The PDK used here is IHP SG13G2 with a modified .lib file: the timing, capacitance and power values were changed, while the .lef, .gds and wire RC files are unchanged. All results below are for the modified .lib, and differ from what the original PDK gives.

[src/rtl/mem_pkg.sv]
// Shared definitions for the memory master: default geometry, command opcodes
// and FSM state encoding.
package mem_pkg;

  localparam int DW_DEF    = 8;
  localparam int AW_DEF    = 4;
  localparam int DEPTH_DEF = 11;

  typedef enum logic [1:0] {
    OP_NOP   = 2'b00,
    OP_WRITE = 2'b01,
    OP_FILL  = 2'b10,
    OP_READ  = 2'b11
  } op_e;

  typedef enum logic [2:0] {
    S_IDLE = 3'd0,
    S_WR   = 3'd1,
    S_RD   = 3'd2,
    S_CAP  = 3'd3,
    S_RESP = 3'd4
  } state_e;

endpackage

[src/rtl/mem_addr_gen.sv]
// Burst address generator: loads start/length, steps the address per beat and
// flags the final beat and any range that would run past the last valid word.
module mem_addr_gen
  import mem_pkg::*;
#(
  parameter int AW    = AW_DEF,
  parameter int DEPTH = DEPTH_DEF
) (
  input  logic          clk,
  input  logic          rst,
  input  logic          load,
  input  logic [AW-1:0] start,
  input  logic [AW-1:0] len,
  input  logic          single,
  input  logic          inc,
  output logic [AW-1:0] cur,
  output logic          last,
  output logic          rng_err
);

  localparam logic [AW:0] MAX_ADDR = (AW+1)'(DEPTH - 1);

  logic [AW-1:0] cur_q, cur_d;
  logic [AW-1:0] rem_q, rem_d;
  logic [AW-1:0] span;
  logic [AW:0]   end_addr;

  // Range check is evaluated on the raw command so the FSM can branch at acceptance.
  always_comb begin
    span     = (single || len == '0) ? '0 : len - AW'(1);
    end_addr = {1'b0, start} + {1'b0, span};
    rng_err  = ({1'b0, start} > MAX_ADDR) || (end_addr > MAX_ADDR);
    cur_d    = cur_q;
    rem_d    = rem_q;
    if (load) begin
      cur_d = start;
      rem_d = span;
    end else if (inc) begin
      cur_d = cur_q + AW'(1);
      rem_d = rem_q - AW'(1);
    end
  end

  always_ff @(posedge clk) begin
    if (rst) begin
      cur_q <= '0;
      rem_q <= '0;
    end else begin
      cur_q <= cur_d;
      rem_q <= rem_d;
    end
  end

  assign cur  = cur_q;
  assign last = (rem_q == '0);

endmodule

[src/rtl/mem_master.sv]
// Command-driven memory master: single writes, range fills and range reads
// against a one-cycle-latency memory, with one response stream back.
module mem_master
  import mem_pkg::*;
#(
  parameter int DW    = DW_DEF,
  parameter int AW    = AW_DEF,
  parameter int DEPTH = DEPTH_DEF
) (
  input  logic          clk,
  input  logic          rst,
  input  logic          cmd_valid,
  output logic          cmd_ready,
  input  logic [1:0]    cmd_op,
  input  logic [AW-1:0] cmd_addr,
  input  logic [AW-1:0] cmd_len,
  input  logic [DW-1:0] cmd_data,
  output logic          rsp_valid,
  input  logic          rsp_ready,
  output logic [DW-1:0] rsp_data,
  output logic          rsp_last,
  output logic          rsp_err,
  output logic          mem_wr,
  output logic          mem_rd,
  output logic [AW-1:0] mem_addr,
  output logic [DW-1:0] mem_din,
  input  logic [DW-1:0] mem_dout
);

  state_e        state_q, state_d;
  op_e           op_q, op_d;
  logic [DW-1:0] data_q, data_d;
  logic [DW-1:0] rsp_data_q, rsp_data_d;
  logic          rsp_last_q, rsp_last_d;
  logic          rsp_err_q, rsp_err_d;

  logic          ag_load, ag_inc, ag_last, ag_rng_err;
  logic [AW-1:0] ag_cur;

  mem_addr_gen #(.AW(AW), .DEPTH(DEPTH)) u_addr_gen (
    .clk     (clk),
    .rst     (rst),
    .load    (ag_load),
    .start   (cmd_addr),
    .len     (cmd_len),
    .single  (op_e'(cmd_op) == OP_WRITE),
    .inc     (ag_inc),
    .cur     (ag_cur),
    .last    (ag_last),
    .rng_err (ag_rng_err)
  );

  always_comb begin
    state_d    = state_q;
    op_d       = op_q;
    data_d     = data_q;
    rsp_data_d = rsp_data_q;
    rsp_last_d = rsp_last_q;
    rsp_err_d  = rsp_err_q;
    ag_load    = 1'b0;
    ag_inc     = 1'b0;
    case (state_q)
      S_IDLE: begin
        if (cmd_valid) begin
          op_d       = op_e'(cmd_op);
          data_d     = cmd_data;
          ag_load    = 1'b1;
          rsp_data_d = '0;
          rsp_last_d = 1'b1;
          rsp_err_d  = 1'b0;
          if (op_e'(cmd_op) == OP_NOP) begin
            state_d = S_RESP;
          end else if (ag_rng_err) begin
            rsp_err_d = 1'b1;
            state_d   = S_RESP;
          end else if (op_e'(cmd_op) == OP_READ) begin
            state_d = S_RD;
          end else begin
            state_d = S_WR;
          end
        end
      end
      S_WR: begin
        if (ag_last) state_d = S_RESP;
        else         ag_inc  = 1'b1;
      end
      S_RD: state_d = S_CAP;
      S_CAP: begin
        rsp_data_d = mem_dout;
        rsp_last_d = ag_last;
        rsp_err_d  = 1'b0;
        state_d    = S_RESP;
      end
      S_RESP: begin
        // Non-final read beats loop back for the next word; everything else ends here.
        if (rsp_ready) begin
          if (op_q == OP_READ && !rsp_last_q) begin
            ag_inc  = 1'b1;
            state_d = S_RD;
          end else begin
            state_d = S_IDLE;
          end
        end
      end
      default: state_d = S_IDLE;
    endcase
  end

  always_ff @(posedge clk) begin
    if (rst) begin
      state_q    <= S_IDLE;
      rsp_data_q <= '0;
      rsp_last_q <= 1'b0;
      rsp_err_q  <= 1'b0;
    end else begin
      state_q    <= state_d;
      rsp_data_q <= rsp_data_d;
      rsp_last_q <= rsp_last_d;
      rsp_err_q  <= rsp_err_d;
    end
  end

  always_ff @(posedge clk) begin
    op_q   <= op_d;
    data_q <= data_d;
  end

  assign cmd_ready = (state_q == S_IDLE);
  assign rsp_valid = (state_q == S_RESP);
  assign rsp_data  = rsp_data_q;
  assign rsp_last  = rsp_last_q;
  assign rsp_err   = rsp_err_q;
  assign mem_wr    = (state_q == S_WR);
  assign mem_rd    = (state_q == S_RD);
  assign mem_addr  = (state_q == S_WR || state_q == S_RD) ? ag_cur : '0;
  assign mem_din   = (state_q == S_WR) ? data_q : '0;

endmodule
[config.mk]
export PLATFORM = ihp-sg13g2
export DESIGN_NAME = mem_master
export DESIGN_NICKNAME = d
export VERILOG_FILES = /design/src/rtl/mem_pkg.sv /design/src/rtl/mem_addr_gen.sv /design/src/rtl/mem_master.sv
export SDC_FILE = /design/constraint.sdc
export NUM_CORES = 1
export LEC_CHECK = 0
export BUFFER_PORTS_ARGS = -buffer_cell sg13g2_buf_4
export CAP_MARGIN = 0
export CORE_MARGIN = 20
export CORE_UTILIZATION = 50
export CTS_CLUSTER_SIZE = 5
export DETAILED_ROUTE_END_ITERATION = 8
export LIB_FILES = /design/modified/sg13g2_stdcell_typ_1p20V_25C.lib
export PLACE_DENSITY = 0.83
export RECOVER_POWER = 50
export SYNTH_ARGS = -nofsm -noshare
export SYNTH_HDL_FRONTEND = slang
export SYNTH_SLANG_ARGS = --single-unit
[constraint.sdc]
create_clock -name clk -period 1.7 [get_ports clk]
set_input_delay 0.255 -clock clk [delete_from_list [all_inputs] [get_ports clk]]
set_output_delay 0.255 -clock clk [all_outputs]
set_load 0.02 [all_outputs]
[ihp-sg13g2_excerpts/config.mk]
# Excerpt of ihp-sg13g2/config.mk
# A value set with ?= is a default, which the design's own settings replace.
export DONT_USE_CELLS += \
sg13g2_lgcp_1 \
sg13g2_sighold \
sg13g2_slgcp_1 \
sg13g2_dfrbp_2
export MIN_ROUTING_LAYER    ?= Metal2
export MAX_ROUTING_LAYER    ?= Metal5
[ihp-sg13g2_excerpts/tech.lef]
# Excerpt of ihp-sg13g2/lef/sg13g2_tech.lef
LAYER Metal1
  TYPE ROUTING ;
  DIRECTION HORIZONTAL ;
  PITCH 0.42 ;
  WIDTH 0.16 ;
END Metal1
LAYER Metal2
  TYPE ROUTING ;
  DIRECTION VERTICAL ;
  PITCH 0.48 ;
  WIDTH 0.20 ;
END Metal2
LAYER Metal3
  TYPE ROUTING ;
  DIRECTION HORIZONTAL ;
  PITCH 0.42 ;
  WIDTH 0.20 ;
END Metal3
LAYER Metal4
  TYPE ROUTING ;
  DIRECTION VERTICAL ;
  PITCH 0.48 ;
  WIDTH 0.20 ;
END Metal4
LAYER Metal5
  TYPE ROUTING ;
  DIRECTION HORIZONTAL ;
  PITCH 0.42 ;
  WIDTH 0.20 ;
END Metal5
# Excerpt of ihp-sg13g2/lef/sg13g2_stdcell.lef
SITE CoreSite
  CLASS CORE ;
  SIZE 0.48 BY 3.78 ;
END CoreSite
[ihp-sg13g2_excerpts/setRC.tcl]
# Excerpt of ihp-sg13g2/setRC.tcl
# kohm/um and pF/um, for estimates until the routed wires are extracted.
set_layer_rc -layer Metal2 -resistance 2.53519E-03 -capacitance 1.69121E-04
set_layer_rc -layer Metal3 -resistance 1.54329E-03 -capacitance 1.82832E-04
set_layer_rc -layer Metal4 -resistance 6.31424E-04 -capacitance 1.66454E-04
set_layer_rc -layer Metal5 -resistance 6.84051E-04 -capacitance 8.57431E-05
set_wire_rc -signal -resistance 2.07259E-03 -capacitance 1.73072E-04
set_wire_rc -clock -resistance 2.48603E-03 -capacitance 1.44812E-04
[ihp-sg13g2_excerpts/modified/cells.lib]
/* Modified .lib (not the original IHP SG13G2 values) */
/* Excerpt of the modified library that the flow read. Cells: for some kinds of gate, the type with
   the most instances after synthesis of the first run. Some cells of the worst setup path after
   synthesis of the first run are included. Some of that path's arcs have their delay table, with
   only the index points near the path's slews and loads. The other tables are samples, cut to their
   first index points. Other cells, attributes and tables are omitted. */
/* /design/modified/sg13g2_stdcell_typ_1p20V_25C.lib (modified) */
library (sg13g2_stdcell_typ_1p20V_25C) {
  delay_model : table_lookup;
  capacitive_load_unit (1,pf);
  leakage_power_unit : "1pW";
  time_unit : "1ns";
  voltage_unit : "1V";
  input_threshold_pct_fall : 50;
  input_threshold_pct_rise : 50;
  nom_voltage : 1.2;
  output_threshold_pct_fall : 50;
  output_threshold_pct_rise : 50;
  slew_lower_threshold_pct_fall : 20;
  slew_lower_threshold_pct_rise : 20;
  slew_upper_threshold_pct_fall : 80;
  slew_upper_threshold_pct_rise : 80;
  power_lut_template (POWER_7x7ds1) {
    variable_1 : input_transition_time;
    variable_2 : total_output_net_capacitance;
  }
  lu_table_template (TIMING_DELAY_7x7ds1) {
    variable_1 : input_net_transition;
    variable_2 : total_output_net_capacitance;
  }
  power_lut_template (passive_POWER_7x1ds1) {
    variable_1 : input_transition_time;
  }
  cell (sg13g2_a21oi_1) {
    area : 9.072;
    cell_leakage_power : 82.4234;
    pin (Y) {
      direction : "output";
      function : "!((A1*A2)+B1)";
      timing () {
        related_pin : "A1";
        timing_sense : negative_unate;
        timing_type : combinational;
        cell_rise (TIMING_DELAY_7x7ds1) {
          index_1 ("0.0186, 0.0966, 0.174");
          index_2 ("0.001, 0.0234");
          values ( \
            "0.0511321, 0.194786", \
            "0.0791861, 0.230167", \
            "0.0945429, 0.259913" \
          );
        }
      }
    }
    pin (A1) {
      direction : "input";
      capacitance : 0.00322489;
    }
    pin (A2) {
      direction : "input";
      capacitance : 0.00326295;
    }
    pin (B1) {
      direction : "input";
      capacitance : 0.00307977;
    }
  }
  cell (sg13g2_and2_1) {
    area : 9.072;
    cell_leakage_power : 79.8138;
    pin (X) {
      direction : "output";
      function : "(A*B)";
      timing () {
        related_pin : "B";
        timing_sense : positive_unate;
        timing_type : combinational;
        cell_rise (TIMING_DELAY_7x7ds1) {
          index_1 ("0.0186, 0.0966, 0.174");
          index_2 ("0.001, 0.0234");
          values ( \
            "0.108423, 0.213752", \
            "0.155726, 0.262263", \
            "0.187976, 0.296346" \
          );
        }
      }
      internal_power () {
        related_pin : "B";
        rise_power (POWER_7x7ds1) {
          index_1 ("0.0186, 0.0966, 0.174");
          index_2 ("0.001, 0.0234, 0.039");
          values ( \
            "0.00564186, 0.00593244, 0.00593414", \
            "0.00546386, 0.00572398, 0.00579354", \
            "0.00543144, 0.00564827, 0.00567337" \
          );
        }
      }
    }
    pin (A) {
      direction : "input";
      capacitance : 0.00213575;
    }
    pin (B) {
      direction : "input";
      capacitance : 0.00213034;
    }
  }
  cell (sg13g2_buf_1) {
    area : 7.2576;
    cell_leakage_power : 44.1268;
    pin (X) {
      direction : "output";
      function : "A";
      timing () {
        related_pin : "A";
        timing_sense : positive_unate;
        timing_type : combinational;
        cell_rise (TIMING_DELAY_7x7ds1) {
          index_1 ("0.0186, 0.0966");
          index_2 ("0.0234, 0.039, 0.0648, 0.108");
          values ( \
            "0.14645, 0.201792, 0.29314, 0.445731", \
            "0.18952, 0.244951, 0.336156, 0.48898" \
          );
        }
      }
    }
    pin (A) {
      direction : "input";
      capacitance : 0.00291977;
    }
  }
  cell (sg13g2_dfrbpq_1) {
    area : 48.9888;
    cell_leakage_power : 234.837;
    pin (Q) {
      direction : "output";
      function : "IQ";
      timing () {
        related_pin : "CLK";
        timing_sense : non_unate;
        timing_type : rising_edge;
        cell_fall (TIMING_DELAY_7x7ds1) {
          index_1 ("0.0186, 0.0966");
          index_2 ("0.001, 0.0234, 0.039");
          values ( \
            "0.158914, 0.215392, 0.251043", \
            "0.197651, 0.254259, 0.290051" \
          );
        }
      }
    }
    pin (CLK) {
      direction : "input";
      capacitance : 0.0026035;
      internal_power () {
        rise_power (passive_POWER_7x1ds1) {
          index_1 ("0.0186, 0.0966, 0.174");
          values ( \
            "0.00706995, 0.00682272, 0.00683962" \
          );
        }
      }
    }
    pin (D) {
      direction : "input";
      capacitance : 0.00133444;
    }
    pin (RESET_B) {
      direction : "input";
      capacitance : 0.00478146;
    }
    ff (IQ,IQN) {
      clear : "RESET_B'";
      clocked_on : "CLK";
      next_state : "D";
    }
  }
  cell (sg13g2_inv_1) {
    area : 5.4432;
    cell_leakage_power : 31.5016;
    pin (Y) {
      direction : "output";
      function : "!(A)";
      timing () {
        related_pin : "A";
        timing_sense : negative_unate;
        timing_type : combinational;
        cell_rise (TIMING_DELAY_7x7ds1) {
          index_1 ("0.0186, 0.0966, 0.174");
          index_2 ("0.001, 0.0234");
          values ( \
            "0.0294075, 0.121403", \
            "0.0569618, 0.182152", \
            "0.0707268, 0.230273" \
          );
        }
      }
    }
    pin (A) {
      direction : "input";
      capacitance : 0.00358431;
    }
  }
  cell (sg13g2_mux2_1) {
    area : 18.144;
    cell_leakage_power : 137.95;
    pin (X) {
      direction : "output";
      function : "(!S*A0)+(S*A1)";
      timing () {
        related_pin : "A0";
        timing_sense : positive_unate;
        timing_type : combinational;
        cell_rise (TIMING_DELAY_7x7ds1) {
          index_1 ("0.0186, 0.0966");
          index_2 ("0.001, 0.0234");
          values ( \
            "0.0738744, 0.139909", \
            "0.107082, 0.173428" \
          );
        }
      }
    }
    pin (A0) {
      direction : "input";
      capacitance : 0.00250249;
    }
    pin (A1) {
      direction : "input";
      capacitance : 0.00259615;
    }
    pin (S) {
      direction : "input";
      capacitance : 0.00454528;
    }
  }
  cell (sg13g2_nand3_1) {
    area : 9.072;
    cell_leakage_power : 66.2604;
    pin (Y) {
      direction : "output";
      function : "!(A*B*C)";
      timing () {
        related_pin : "A";
        timing_sense : negative_unate;
        timing_type : combinational;
        cell_rise (TIMING_DELAY_7x7ds1) {
          index_1 ("0.0186, 0.0966, 0.174");
          index_2 ("0.001, 0.0234");
          values ( \
            "0.0312547, 0.109052", \
            "0.0601389, 0.161489", \
            "0.0744718, 0.203158" \
          );
        }
      }
      internal_power () {
        related_pin : "C";
        rise_power (POWER_7x7ds1) {
          index_1 ("0.0186, 0.0966, 0.174");
          index_2 ("0.001, 0.0234, 0.039");
          values ( \
            "0.00183941, 0.00184873, 0.00181775", \
            "0.00167336, 0.00176529, 0.00176075", \
            "0.0017202, 0.00172117, 0.00174603" \
          );
        }
      }
    }
    pin (A) {
      direction : "input";
      capacitance : 0.00311015;
    }
    pin (B) {
      direction : "input";
      capacitance : 0.00325025;
    }
    pin (C) {
      direction : "input";
      capacitance : 0.0032175;
    }
  }
  cell (sg13g2_nor2_1) {
    area : 7.2576;
    cell_leakage_power : 56.388;
    pin (Y) {
      direction : "output";
      function : "!(A+B)";
      timing () {
        related_pin : "B";
        timing_sense : negative_unate;
        timing_type : combinational;
        cell_rise (TIMING_DELAY_7x7ds1) {
          index_1 ("0.0186, 0.0966");
          index_2 ("0.001, 0.0234, 0.039");
          values ( \
            "0.0503301, 0.238395, 0.366327", \
            "0.082812, 0.288527, 0.416601" \
          );
        }
      }
    }
    pin (A) {
      direction : "input";
      capacitance : 0.00270621;
    }
    pin (B) {
      direction : "input";
      capacitance : 0.00259796;
    }
  }
  cell (sg13g2_o21ai_1) {
    area : 9.072;
    cell_leakage_power : 69.652;
    pin (Y) {
      direction : "output";
      function : "!((A1+A2)*B1)";
      timing () {
        related_pin : "A1";
        timing_sense : negative_unate;
        timing_type : combinational;
        cell_rise (TIMING_DELAY_7x7ds1) {
          index_1 ("0.0186, 0.0966, 0.174");
          index_2 ("0.001, 0.0234, 0.039");
          values ( \
            "0.0634994, 0.212446, 0.314435", \
            "0.0905809, 0.24323, 0.345488", \
            "0.10819, 0.269577, 0.372209" \
          );
        }
      }
    }
    pin (A1) {
      direction : "input";
      capacitance : 0.00306811;
    }
    pin (A2) {
      direction : "input";
      capacitance : 0.00303995;
    }
    pin (B1) {
      direction : "input";
      capacitance : 0.00292076;
    }
  }
  cell (sg13g2_or2_1) {
    area : 9.072;
    cell_leakage_power : 70.0859;
    pin (X) {
      direction : "output";
      function : "(A+B)";
      timing () {
        related_pin : "A";
        timing_sense : positive_unate;
        timing_type : combinational;
        cell_rise (TIMING_DELAY_7x7ds1) {
          index_1 ("0.174, 0.3294");
          index_2 ("0.001, 0.0234");
          values ( \
            "0.156271, 0.245869", \
            "0.20241, 0.29453" \
          );
        }
      }
    }
    pin (A) {
      direction : "input";
      capacitance : 0.00311063;
    }
    pin (B) {
      direction : "input";
      capacitance : 0.00289437;
    }
  }
  cell (sg13g2_tiehi) {
    area : 7.2576;
    cell_leakage_power : 33.0977;
    pin (L_HI) {
      direction : "output";
      function : "1";
    }
  }
  cell (sg13g2_xnor2_1) {
    area : 14.5152;
    cell_leakage_power : 111.017;
    pin (Y) {
      direction : "output";
      function : "!(A^B)";
      timing () {
        related_pin : "A";
        timing_sense : non_unate;
        timing_type : combinational;
        cell_rise (TIMING_DELAY_7x7ds1) {
          index_1 ("0.0186, 0.0966");
          index_2 ("0.001, 0.0234, 0.039");
          values ( \
            "0.0886656, 0.303856, 0.450446", \
            "0.133559, 0.35629, 0.503473" \
          );
        }
      }
    }
    pin (A) {
      direction : "input";
      capacitance : 0.00702724;
    }
    pin (B) {
      direction : "input";
      capacitance : 0.00636039;
    }
  }
}
(results with the modified .lib)
* Yosys cells after proc, flatten, opt, wreduce, memory -nomap -nowiden
Cells that the tools add are included. Widths: inputs -> output; s select.
Cells by class: add/sub/neg operators 4, order comparisons 2, equality and inequality tests 10, mux-type cells 29, reduce and logical (&&, ||, !) cells 14
Operator list (number):
- $mux 4 | 6
- $mux 8 | 2
- $pmux 8 s2 | 1
- $mux 3 | 5
- $pmux 3 s5 | 1
- $mux 1 | 9
- $logic_not 4->1 | 2
- $sub 4x1->4 const B | 2
- $eq 3x2->1 const B | 2
- $pmux 1 s2 | 3
- $add 4x4->5 | 1
- $gt 5x4->1 const B | 1
- $add 4x1->4 const B | 1
- $eq 2x2->1 const B | 2
- $gt 4x4->1 const B | 1
- $mux 2 | 2
- $ne 2x1->1 const B | 2
- $reduce_and 2->1 | 2
- $reduce_bool 2->1 | 2
- $eq 3x1->1 const B | 1
- $eq 3x3->1 const B | 1
- $logic_not 3->1 | 1
- $logic_or 1x1->1 | 3
- $reduce_and 3->1 | 1
- 5 further kinds | 5
Storage, ports and cells: bits in registers 31, bits of input ports 30, output and inout port bits 26, logic and storage cells 67

* Depth between registers and ports, before layout
Gate-level depths: netlist of the first run.
word-level depth 10, depth in mapped cells 6, mapped depth without buffers 5

* Modules after synthesis
From an unflattened synthesis of the first run, not the netlist that was laid out.
Unflattened totals: cell total of the unflattened synthesis 193, area total of the unflattened synthesis 3211.4 um^2
By module, submodules not included:
- mem_master | instances 1, cells an instance 122, area each 2162.7 um^2, seq. area each 1126.7 um^2
- mem_addr_gen | instances 1, cells an instance 71, area each 1048.7 um^2, seq. area each 391.9 um^2

* Least setup slack after synthesis of the first run
OpenSTA, ideal clock, no wires.
path kind register -> output, start point reg state_q[1], end point out mem_addr[0], arrival time 1.160 ns, setup slack 0.285 ns, stages on the path, launching flop included 6, cell sequence dfrbpq_1 nor2_1 and2_1 buf_1 or2_1 and2_1
On the way: cells in the longest elaborated chain, start to end 3, elaborated cells on any way between the ends 4, classes of those cells eq/ne (2); mux (1); reduce/logical (1)
Ends and longest elaborated chain:
- start: declaration | RTL line mem_master.sv:30 | state_e state_q, state_d;
- start signal: assignment | RTL line mem_master.sv:116 | state_q <= state_d;
- $eq 3x1->1
- via mem_wr | RTL line mem_master.sv:23 | output logic mem_wr,
- $logic_or 1x1->1 | RTL line mem_master.sv:135 | assign mem_addr = (state_q == S_WR || state_q == S_RD) ? ag_cur : '0;
- $mux 4 | RTL line mem_master.sv:135
- end: declaration | RTL line mem_master.sv:25 | output logic [AW-1:0] mem_addr,
The timed path passes the listed nets, and every way through them passes these cells.

* Final worst setup path of the first run
start point reg state_q[2], end point out mem_addr[2]
On the way: cells in the longest elaborated chain, start to end 3, elaborated cells on any way between the ends 4, classes of those cells eq/ne (2); mux (1); reduce/logical (1)
Ends and longest elaborated chain (RTL line):
- $eq 3x1->1 or $eq 3x2->1 (tied branches) | mem_master.sv:135
- $logic_or 1x1->1 * | mem_master.sv:135
- $mux 4 * | mem_master.sv:135
Mark *: on every way between the ends. The rest lies on a longest branch, timed or not.

* The excerpt's cells in the synthesized netlist of the first run
Cells by type:
- dfrbpq_1 | number 31, total area 1518.7 um^2
- nand3_1 | number 21, total area 190.5 um^2
- and2_1 | number 19, total area 172.4 um^2
- a21oi_1 | number 17, total area 154.2 um^2
- o21ai_1 | number 17, total area 154.2 um^2
- nor2_1 | number 12, total area 87.1 um^2
- mux2_1 | number 9, total area 163.3 um^2
- inv_1 | number 9, total area 49.0 um^2
- xnor2_1 | number 6, total area 87.1 um^2
- buf_1 | number 5, total area 36.3 um^2
- or2_1 | number 4, total area 36.3 um^2
- tiehi | number 1, total area 7.3 um^2
- types not in the excerpt (19) | number 54, total area 578.8 um^2
- all cells | number 205, total area 3235.0 um^2

* Slew, load and delay along the worst setup path after synthesis of the first run
OpenSTA, ideal clock, no wires.
Launch: path kind register -> output, clock arrival at the launching flip-flop 0.0000 ns
Arcs:
- dfrbpq_1 | pins CLK->Q, edges rise->fall, input slew 0.0000 ns, fanout 8, output load 0.0275 pF, cell delay 0.2154 ns, output arrival 0.2154 ns
- nor2_1 | pins B->Y, edges fall->rise, input slew 0.0935 ns, fanout 2, output load 0.0055 pF, cell delay 0.1231 ns, output arrival 0.3385 ns
- and2_1 | pins B->X, edges rise->rise, input slew 0.1094 ns, fanout 1, output load 0.0030 pF, cell delay 0.1704 ns, output arrival 0.5089 ns
- buf_1 | pins A->X, edges rise->rise, input slew 0.0457 ns, fanout 10, output load 0.0405 pF, cell delay 0.2221 ns, output arrival 0.7310 ns
- or2_1 | pins A->X, edges rise->rise, input slew 0.2193 ns, fanout 4, output load 0.0087 pF, cell delay 0.2008 ns, output arrival 0.9318 ns
- and2_1 | pins B->X, edges rise->rise, input slew 0.0680 ns, fanout 1, output load 0.0200 pF, cell delay 0.2284 ns, output arrival 1.1602 ns
At the end point: arrival time 1.1602 ns, data required time 1.4450 ns, setup slack 0.2848 ns

(results with the modified .lib)
==> summary.txt, run 1 <==
Run status
  • Status: complete, no violations

Power and ir drop
  • LEAKAGE: 68.9 nW
  • Worst IR Drop VDD: 0.00390 V
  • PwrDens: 305 nW/um^2

Clock tree
  • Clk sinks: 31
  • Worst-skew pair later-pin latency: 310 ps
  • Clk slew on worst S/H paths: 50 ps
  • H-tree levels: 3
  • Number of CTS-inserted buffers: 9
  • TritonCTS clock tree: done
  • CTS Buffer Depth: 2
  • CTS Hold Bufs: 0
  • Root Driver: buf_4

Floorplan
  • Die area: 14500 um^2
  • Initial Util: 0.534
  • Die H: 120 um
  • Tap cells: 0
  • Core box area: 6060 um^2
  • Die Span X: 120 um
  • Num ports: 56
  • FP Rows: 20

Route
  • Metal2 wire length: 3.55 mm
  • DR WL Metal3: 3.40 mm
  • WL final: 7.12 mm
  • Antenna Violating Nets Remaining: 0
  • Drt wl/cell: 22.7 um
  • Routed via count: 1733
  • DRC viols: 0
  • DRT iter0 DRCs: 88
  • First-pass DRT Iterations: 4
  • Metal4 WL post-DR: 166 um
  • Via/cell ratio: 5.52

Layout
  • Multi-input gate area: 1630 um^2
  • Fillers: 298
  • Most common cell after layout, fill and taps aside: buf_4
  • Most frequent cells in the layout: buf_4, tiehi, dfrbpq_1, buf_1, nand3_1
  • Final instance area: 4450 um^2
  • # diodes: 0
  • Seq. cell area: 1520 um^2
  • Layout Nets: 345
  • Final Core Density: 0.734
  • Layout area overhead: 37.4%
  • Share of post-route cells with drive strength above 1: 0.232

Placement
  • Placed inst area: 4290 um^2
  • PortBufs: 55
  • Detailed placement HPWL: 5.75 mm
  • Global placer's final weighted congestion: 0.504

Synthesis
  • Yosys reg bits: 31
  • Synth top area share: 0.469
  • Sequential fraction of the synthesis area: 0.469
  • Post-synthesis xor/xnor area fraction: 0.0314
  • Top cells by area, synth: dfrbpq_1, nand3_1, and2_1
  • Synth area leader: dfrbpq_1
  • Mapped Cells: 205
  • Complex-gate fraction of the synthesized area: 0.142
  • Synthesized cell area: 3240 um^2
  • Simple logic cell fraction of the synthesized area: 0.275
  • Mux cell area share after synthesis: 0.0505
  • Synthesis Warnings: 1
  • Synthesized area per cell: 15.8 um^2
  • Yosys cell types: 31
  • Largest family of logic cells by synthesized area: simple AND/OR/NAND/NOR gates

Global route
  • Pin count of the biggest net entering global routing: 9
  • Antenna violations before repair: 0
  • Total GRT Usage: 0.0692
  • First-pass GRT wire length: 10.8 mm
  • Vias in the first global route: 1744
  • Grt total ovfl: 0

Timing
  • Max Transition Viols Final: 0
  • Fin. Hold Viols: 0
  • Min Clock Period, post-route: 1580 ps
  • Max-slew headroom: 0.873
  • Max-fanout violation count: 0
  • Final setup vio count: 0
  • Fmax: 0.632 GHz
  • Smallest hold slack: 145 ps
  • Worst Tran Pin Value: 318 ps
  • Clock skew: 6.78 ps
  • Final period util: 0.930

Critical path
  • Crit end category: output port
  • Worst setup path category: flip-flop to output port
  • Crit path required time: 1440 ps
  • Arrival time at the worst endpoint: 1330 ps
  • CP max FO: 7
  • CP Launch Type: flip-flop

Hold path
  • Worst Hold Class: primary input to flip-flop

Job
  • Max-Cap Viols: 0
## stage by stage
step / instances / power [W] / setup TNS, ps / setup slack [ps]
global route: 314 / 0.00143 / -27.6 / -16.6
finish: 314 / 0.00136 / 0 / 118
detailed placement: 295 / 0.000996 / 0 / 237
global placement: 295 / 0.000989 / 0 / 276
CTS: 307 / 0.00136 / 0 / 2.16
floorplan: 235 / 0.000875 / 0 / 285
## power by group
group / internal [W] / switching [W]
Clock: 0.000193 / 0.000168
Combinational: 0.000127 / 0.000145
Sequential: 0.000691 / 0.0000330
## cell usage after synthesis (all sizes together)
library cell  count
dfrbpq           31
nand3            21
a21oi            19
and2             19
nand2            17
o21ai            17
nor2             12
inv               9
mux2              9
a221oi            6
buf               6
nor3              6
xnor2             6
or2               5
nand2b            4
nor2b             3
a21o              2
and3              2
nand3b            2
nand4             2
or4               2
a22oi             1
nor4              1
or3               1
tiehi             1
xor2              1
## routing by layer
layer / GRT usage / share of wire / vias to the layer above
Metal1: - / - / 933
Metal2: 0.171 / 0.50 / 760
Metal3: 0.113 / 0.48 / 40
Metal4: 0 / 0.023 / 0
Metal5: 0 / 0 / -
## path summary, 6_finish.rpt
| check | startpoint | to | slack, ps | depth (start not counted) |
|---|---|---|---|---|
| setup / recovery | state_q[2] | mem_addr[2] | 120 | 5 |
| hold / removal | cmd_data[6] | data_q[6] | 150 | 2 |
| setup reg to reg | state_q[1] | u_addr_gen.cur[1] | 170 | 6 |
| hold reg to reg | op_q[1] | op_q[1] | 320 | 2 |
## logic make-up after synthesis
kind of cell    count (synthesis)
compound gates                 45
xor+xnor                        7
buf+inv                        15
flops                          31
mux                             9
other cells                     1
simple gates                   97
## timing repair
action	4_1_cts	5_1_grt
setup endpoints to repair	11	12
pin swaps	1	5
setup buffers	2	7
resized for setup	3	7
## sequential cells by signal, summed over array words and instances, names as in the netlist
register / count
op_q: 2
rsp_last: 1
rsp_err: 1
state_q: 3
u_addr_gen.cur: 4
u_addr_gen.rem_q: 4
rsp_data: 8
data_q: 8
## layout make-up
cell class,count,area share
Inverter,9,0.0110
Clock buffer,10,0.0310
Timing Repair Buffer,75,0.199
Tie cell,31,0.0506
Multi-Input combinational cell,158,0.366
Sequential cell,31,0.343
## critical path, stage by stage, from the launching register on
cell and delay [ps]:
dfrbpq_2 240, nor2_2 110, and2_2 200, or2_1 150
and2_1 170, buf_4 150
Power figures use the tool's default switching activity.
==> run 2, diff against run 1 <==
==> constraint.sdc (replaced) <==
create_clock -name clk -period 1.7 [get_ports clk]
set_input_delay 0.17 -clock clk [delete_from_list [all_inputs] [get_ports clk]]
set_output_delay 0.17 -clock clk [all_outputs]
set_load 0.02 [all_outputs]
(results with the modified .lib)
==> run 2 against run 1 <==
  * Clock power barely moved
  * First-iteration DRC count is 25% higher
  * Cell count down 2.5%
  * Wire length down 0.76%
  * Non-clock buffer count is 8 lower
  * Final area is 1.9% lower
  * Via count rose by 0.12%
  * Utilization shrank 1.4 points
  * Flip-flop and latch count did not move
  * Sequential power about the same
==> summary.txt, run 2 (synthesized netlist as in run 1, its figures left out) <==
Route
  • Metal2 wire length: 3.47 mm (-2.4%)
  • Via/cell ratio: 5.67 (+2.7%)
  • WL final: 7.06 mm (-0.76%)
  • DR WL Metal3: 3.34 mm (-1.6%)
  • First-pass DRT Iterations: 4 (unchanged)
  • Metal4 WL post-DR: 251 um (+51%)
  • Antenna Violating Nets Remaining: 0 (unchanged)
  • Routed via count: 1735 (+0.12%)
  • DRT iter0 DRCs: 110 (+25%)
  • DRC viols: 0 (unchanged)
  • Drt wl/cell: 23.1 um (+1.8%)

Critical path
  • Worst setup path category: flip-flop to output port
  • Slowest-stage cell, CP: dfrbpq_2
  • Critical-path cell list: buf_2 -> nor2_2 -> and2_2 -> or2_1 -> and2_1 -> buf_4
  • Crit end category: output port
  • CP max stage delay: 220 ps (-20 ps)
  • Crit path required time: 1530 ps (+90 ps)
  • CP Launch Type: flip-flop
  • CP max FO: 6 (-1)
  • Arrival time at the worst endpoint: 1420 ps (+90 ps)

Floorplan
  • Die area: 14500 um^2 (unchanged)
  • Die Span X: 120 um (unchanged)
  • Initial Util: 0.534 (unchanged)
  • Tap cells: 0 (unchanged)
  • Core box area: 6060 um^2 (unchanged)
  • Num ports: 56 (unchanged)
  • Die H: 120 um (unchanged)
  • FP Rows: 20 (unchanged)

Run status
  • Status: complete, no violations

Power and ir drop
  • PwrDens: 308 nW/um^2 (+0.98%)
  • LEAKAGE: 71.3 nW (+3.5%)
  • Worst IR Drop VDD: 0.00305 V (-22%)

Layout
  • Most frequent cells in the layout: buf_4, tiehi, dfrbpq_1, buf_1, nand3_1
  • Most common cell after layout, fill and taps aside: buf_4
  • Layout Nets: 337 (-2.3%)
  • Share of post-route cells with drive strength above 1: 0.219 (-0.0135)
  • # diodes: 0 (unchanged)
  • Layout area overhead: 34.8%
  • Final Core Density: 0.719 (-0.0141)

Global route
  • First-pass GRT wire length: 11.0 mm (+1.5%)
  • Pin count of the biggest net entering global routing: 9 (unchanged)
  • Antenna violations before repair: 0 (unchanged)
  • Total GRT Usage: 0.0700 (+0.000719)
  • Vias in the first global route: 1759 (+0.86%)
  • Grt total ovfl: 0 (unchanged)

Timing
  • Clock skew: 4.77 ps (-2.00 ps)
  • Final worst setup slack: 110 ps (-7.72 ps)
  • Worst Tran Pin Value: 313 ps (-5.28 ps)
  • Fmax: 0.629 GHz (-0.49%)
  • RSZ-0062 raised after global routing: false
  • Max Transition Viols Final: 0 (unchanged)
  • Max-slew headroom: 0.875 (+0.00210)
  • Fin. Hold Viols: 0 (unchanged)
  • Setup tns final: 0 ps (unchanged)
  • Min Clock Period, post-route: 1590 ps (+7.72 ps)
  • Final period util: 0.935 (+0.00454)
  • Max-fanout violation count: 0 (unchanged)
  • Final setup vio count: 0 (unchanged)

Clock tree
  • TritonCTS clock tree: done
  • CTS Hold Bufs: 0 (unchanged)
  • Number of CTS-inserted buffers: 9 (unchanged)
  • Clk sinks: 31 (unchanged)
  • Worst-skew pair later-pin latency: 300 ps (about the same)
  • CTS Buffer Depth: 2 (unchanged)
  • Root Driver: buf_4
  • H-tree levels: 3 (unchanged)
  • Clk slew on worst S/H paths: 50 ps (about the same)

Hold path
  • Worst Hold Class: primary input to flip-flop

Placement
  • PortBufs: 55 (unchanged)
  • Global placer's final weighted congestion: 0.505 (+0.12%)
  • Detailed placement HPWL: 5.73 mm (-0.41%)
  • Setup WS pre-CTS: 220 ps (-16.8 ps)

Job
  • Max-Cap Viols: 0 (unchanged)
[run 2: changes by cell type in the layout (fill, tap and decap cells not counted)]
cell	before	now
buf_1	27	23
buf_2	3	2
buf_4	55	52
dfrbpq_1	28	30
dfrbpq_2	3	1
[run 2: per-layer routing]
metal | global-route usage | vias up | share of wire
Metal2 | 0.167 | 777 | 0.49
Metal4 | 0.00367 | 0 | 0.036
Metal1 | - | 915 | -
Metal3 | 0.116 | 43 | 0.47
Metal5 | 0 | - | 0
[run 2: power by group]
group	switching [W]	internal, W
combinational	0.000140	0.000118
clock	0.000170	0.000193
sequential	0.0000326	0.000690
[run 2: final cells by class]
type | instances | area, um^2
multi-input cells | 158 | 1630
inverters | 9 | 49.0
fillers | 300 | 1700
flip-flops and latches | 31 | 1520
repair buffers | 67 | 802
tie cells | 31 | 225
clock buffers | 10 | 138
[run 2: final timing paths]
kind,from,slack [ps],cells after the start,endpoint
worst max-delay path,state_q[0],110,6,mem_addr[2]
worst min-delay path,rst,70,2,state_q[2]
worst max register to register,state_q[2],160,5,u_addr_gen.rem_q[3]
worst min register to register,op_q[1],310,2,op_q[1]
[run 2: metrics by stage]
stage,total power (W),cell area [um^2],cells,hold slack (ps)
after floorplan,0.000875,3450,235,229
after global placement,0.000984,4270,293,290
after detailed placement,0.000992,4270,293,301
after CTS,0.00136,4420,304,57.9
after global routing,0.00141,4360,306,49.2
final,0.00134,4360,306,67.4
[run 2: worst max-delay path, delay by kind of cell (launching register included)]
kind | cells | cell delay (ps)
simple gates | 4 | 630
buf+inv | 2 | 270
flops | 1 | 220
[run 2: repair_timing]
action | 4_1_cts | 5_1_grt
resized for setup | 2 | 5
endpoints found under the setup margin | 5 | 10
setup buffers | 1 | 2
endpoints found under the hold margin | 0 | 0
pin swaps | 0 | 2
==> run 3, diff against run 2 <==
--- a/config.mk
+++ b/config.mk
@@ -13,7 +13,7 @@
 export DETAILED_ROUTE_END_ITERATION = 8
 export LIB_FILES = /design/modified/sg13g2_stdcell_typ_1p20V_25C.lib
 export PLACE_DENSITY = 0.83
-export RECOVER_POWER = 50
+export RECOVER_POWER = 100
 export SYNTH_ARGS = -nofsm -noshare
 export SYNTH_HDL_FRONTEND = slang
 export SYNTH_SLANG_ARGS = --single-unit
(results with the modified .lib)
==> run 3 against run 2 <==
  * Setup slack lost 7.8 ps
  * Via count is 0.23% lower
  * Sequential share of layout area increased by 0.41 points
  * Die area is the same
  * Largest cell class unchanged
  * Highest routed layer unchanged
==> summary.txt, run 3 (synthesized netlist as in run 1, its figures left out) <==
Clock tree
  • CTS Buffer Depth: 2 (unchanged)
  • Number of CTS-inserted buffers: 9 (unchanged)
  • Clk sinks: 31 (unchanged)
  • Clk slew on worst S/H paths: 50 ps (about the same)
  • Root Driver: buf_4
  • TritonCTS clock tree: done
  • Worst-skew pair later-pin latency: 300 ps (about the same)
  • H-tree levels: 3 (unchanged)
  • CTS Hold Bufs: 0 (unchanged)

Critical path
  • Crit path required time: 1530 ps (about the same)
  • Top delay family on crit path: simple AND/OR/NAND/NOR gates
  • Worst setup path category: flip-flop to output port
  • Slowest-stage cell, CP: dfrbpq_2
  • Crit path depth: 6 (unchanged)
  • Reg2Reg Setup Slack: 160 ps (about the same)
  • Arrival time at the worst endpoint: 1430 ps (about the same)
  • Path depth of the worst reg2reg path: 5 (unchanged)
  • Crit end category: output port
  • Setup crit start: state_q[0]
  • CP Launch Type: flip-flop
  • Reg-to-reg startpoint: state_q[2]
  • Critical-path cell list: buf_2 -> nor2_2 -> and2_2 -> or2_1 -> and2_1 -> buf_1
  • CP max FO: 6 (unchanged)
  • Worst R2R End: u_addr_gen.rem_q[3]
  • CP max stage delay: 220 ps (about the same)
  • CP Buf/Inv Count: 2 (unchanged)

Timing
  • Setup tns final: 0 ps (unchanged)
  • Fin. Hold Viols: 0 (unchanged)
  • Final setup vio count: 0 (unchanged)
  • Worst Tran Pin Value: 313 ps (unchanged)
  • Min Clock Period, post-route: 1600 ps (+7.82 ps)
  • RSZ-0062 raised after global routing: false
  • Clock skew: 4.64 ps (-0.127 ps)
  • Max-slew headroom: 0.875 (unchanged)
  • Final period util: 0.940 (+0.00460)
  • Fmax: 0.626 GHz (-0.49%)
  • Max-fanout violation count: 0 (unchanged)
  • Max Transition Viols Final: 0 (unchanged)

Hold path
  • Hold Crit Start: rst
  • WHS Path Cells: 2 (unchanged)
  • Worst Hold End: state_q[2]
  • Worst Hold Class: primary input to flip-flop

Global route
  • Grt total ovfl: 0 (unchanged)
  • Vias in the first global route: 1759 (unchanged)
  • Pin count of the biggest net entering global routing: 9 (unchanged)
  • First-pass GRT wire length: 11.0 mm (unchanged)
  • Antenna violations before repair: 0 (unchanged)
  • Total GRT Usage: 0.0700 (unchanged)

Layout
  • Layout Nets: 337 (unchanged)
  • Most frequent cells in the layout: buf_4, tiehi, buf_1, dfrbpq_1, nand3_1
  • Layout area overhead: 33.2%
  • # diodes: 0 (unchanged)
  • Share of post-route cells with drive strength above 1: 0.196 (-0.0229)
  • Final Core Density: 0.711 (-0.00838)
  • Fillers: 305 (+1.7%)
  • Most common cell after layout, fill and taps aside: buf_4

Placement
  • Global placer's final weighted congestion: 0.505 (unchanged)
  • Detailed placement HPWL: 5.73 mm (unchanged)
  • PortBufs: 55 (unchanged)

Route
  • Routed via count: 1731 (-0.23%)
  • DRT iter0 DRCs: 114 (+3.6%)
  • DRC viols: 0 (unchanged)
  • WL final: 7.05 mm (-0.23%)
  • First-pass DRT Iterations: 4 (unchanged)
  • Drt wl/cell: 23.0 um (-0.23%)
  • Via/cell ratio: 5.66 (-0.23%)
  • Antenna Violating Nets Remaining: 0 (unchanged)

Run status
  • Status: complete, no violations

Floorplan
  • Core box area: 6060 um^2 (unchanged)
  • Num ports: 56 (unchanged)
  • Die area: 14500 um^2 (unchanged)
  • Die H: 120 um (unchanged)
  • Die Span X: 120 um (unchanged)
  • Tap cells: 0 (unchanged)
  • Initial Util: 0.534 (unchanged)
  • FP Rows: 20 (unchanged)

Power and ir drop
  • PwrDens: 311 nW/um^2 (+0.96%)
  • Total Power: 0.00134 W (-0.21%)
  • Worst IR Drop VDD: 0.00305 V (about the same)
  • LEAKAGE: 72.4 nW (+1.5%)

Job
  • Max-Cap Viols: 0 (unchanged)
run 3: changes by cell type in the layout (fill, tap and decap cells not counted):
cell	change
buf_1	+7
buf_4	-7
run 3: area by class of cell:
class | count | area [um^2] | share of cell area
inverters | 9 | 49.0 | 0.0114
clock buffers | 10 | 138 | 0.0320
flip-flops and latches | 31 | 1520 | 0.353
multi-input cells | 158 | 1630 | 0.377
repair buffers | 67 | 751 | 0.174
tie cells | 31 | 225 | 0.0522
run 3: stage by stage:
step | cells | hold WS [ps] | cell area (um^2) | setup WS (ps)
6_report | 306 | 67.3 | 4310 | 103
5_1_grt | 306 | 49.2 | 4310 | 4.16
4_1_cts | 304 | 57.9 | 4420 | 20.4
3_5_place_dp | 293 | 301 | 4270 | 220
3_3_place_gp | 293 | 290 | 4270 | 282
2_1_floorplan | 235 | 229 | 3450 | 319
run 3: report_power, final:
group / total [W] / internal (W) / switching, W
clock: 0.000363 / 0.000193 / 0.000170
combinational: 0.000255 / 0.000115 / 0.000140
sequential: 0.000723 / 0.000690 / 0.0000326
run 3: timing repair:
item	in CTS	in global routing
hold endpoints to repair	0	0
endpoints found under the setup margin	5	10
setup buffers	1	2
gates resized for setup	2	5
pin swaps	0	2
run 3: how the worst max path moves through the flow:
| stage | to | slack (ps) |
|---|---|---|
| 6_report | mem_addr[0] | 100 |
| 5_1_grt | mem_addr[0] | 4 |
| 4_1_cts | mem_din[1] | 20 |
| 3_5_place_dp | u_addr_gen.rem_q[3] | 220 |
| 3_3_place_gp | mem_addr[0] | 280 |
| 2_1_floorplan | rsp_err | 320 |
run 3: per-layer routing:
layer	share of wire	track usage	wire [um]	vias up
Metal3	0.47	0.116	3330	45
Metal1	-	-	-	915
Metal4	0.036	0.00367	256	0
Metal5	0	0	0	-
Metal2	0.49	0.167	3460	771
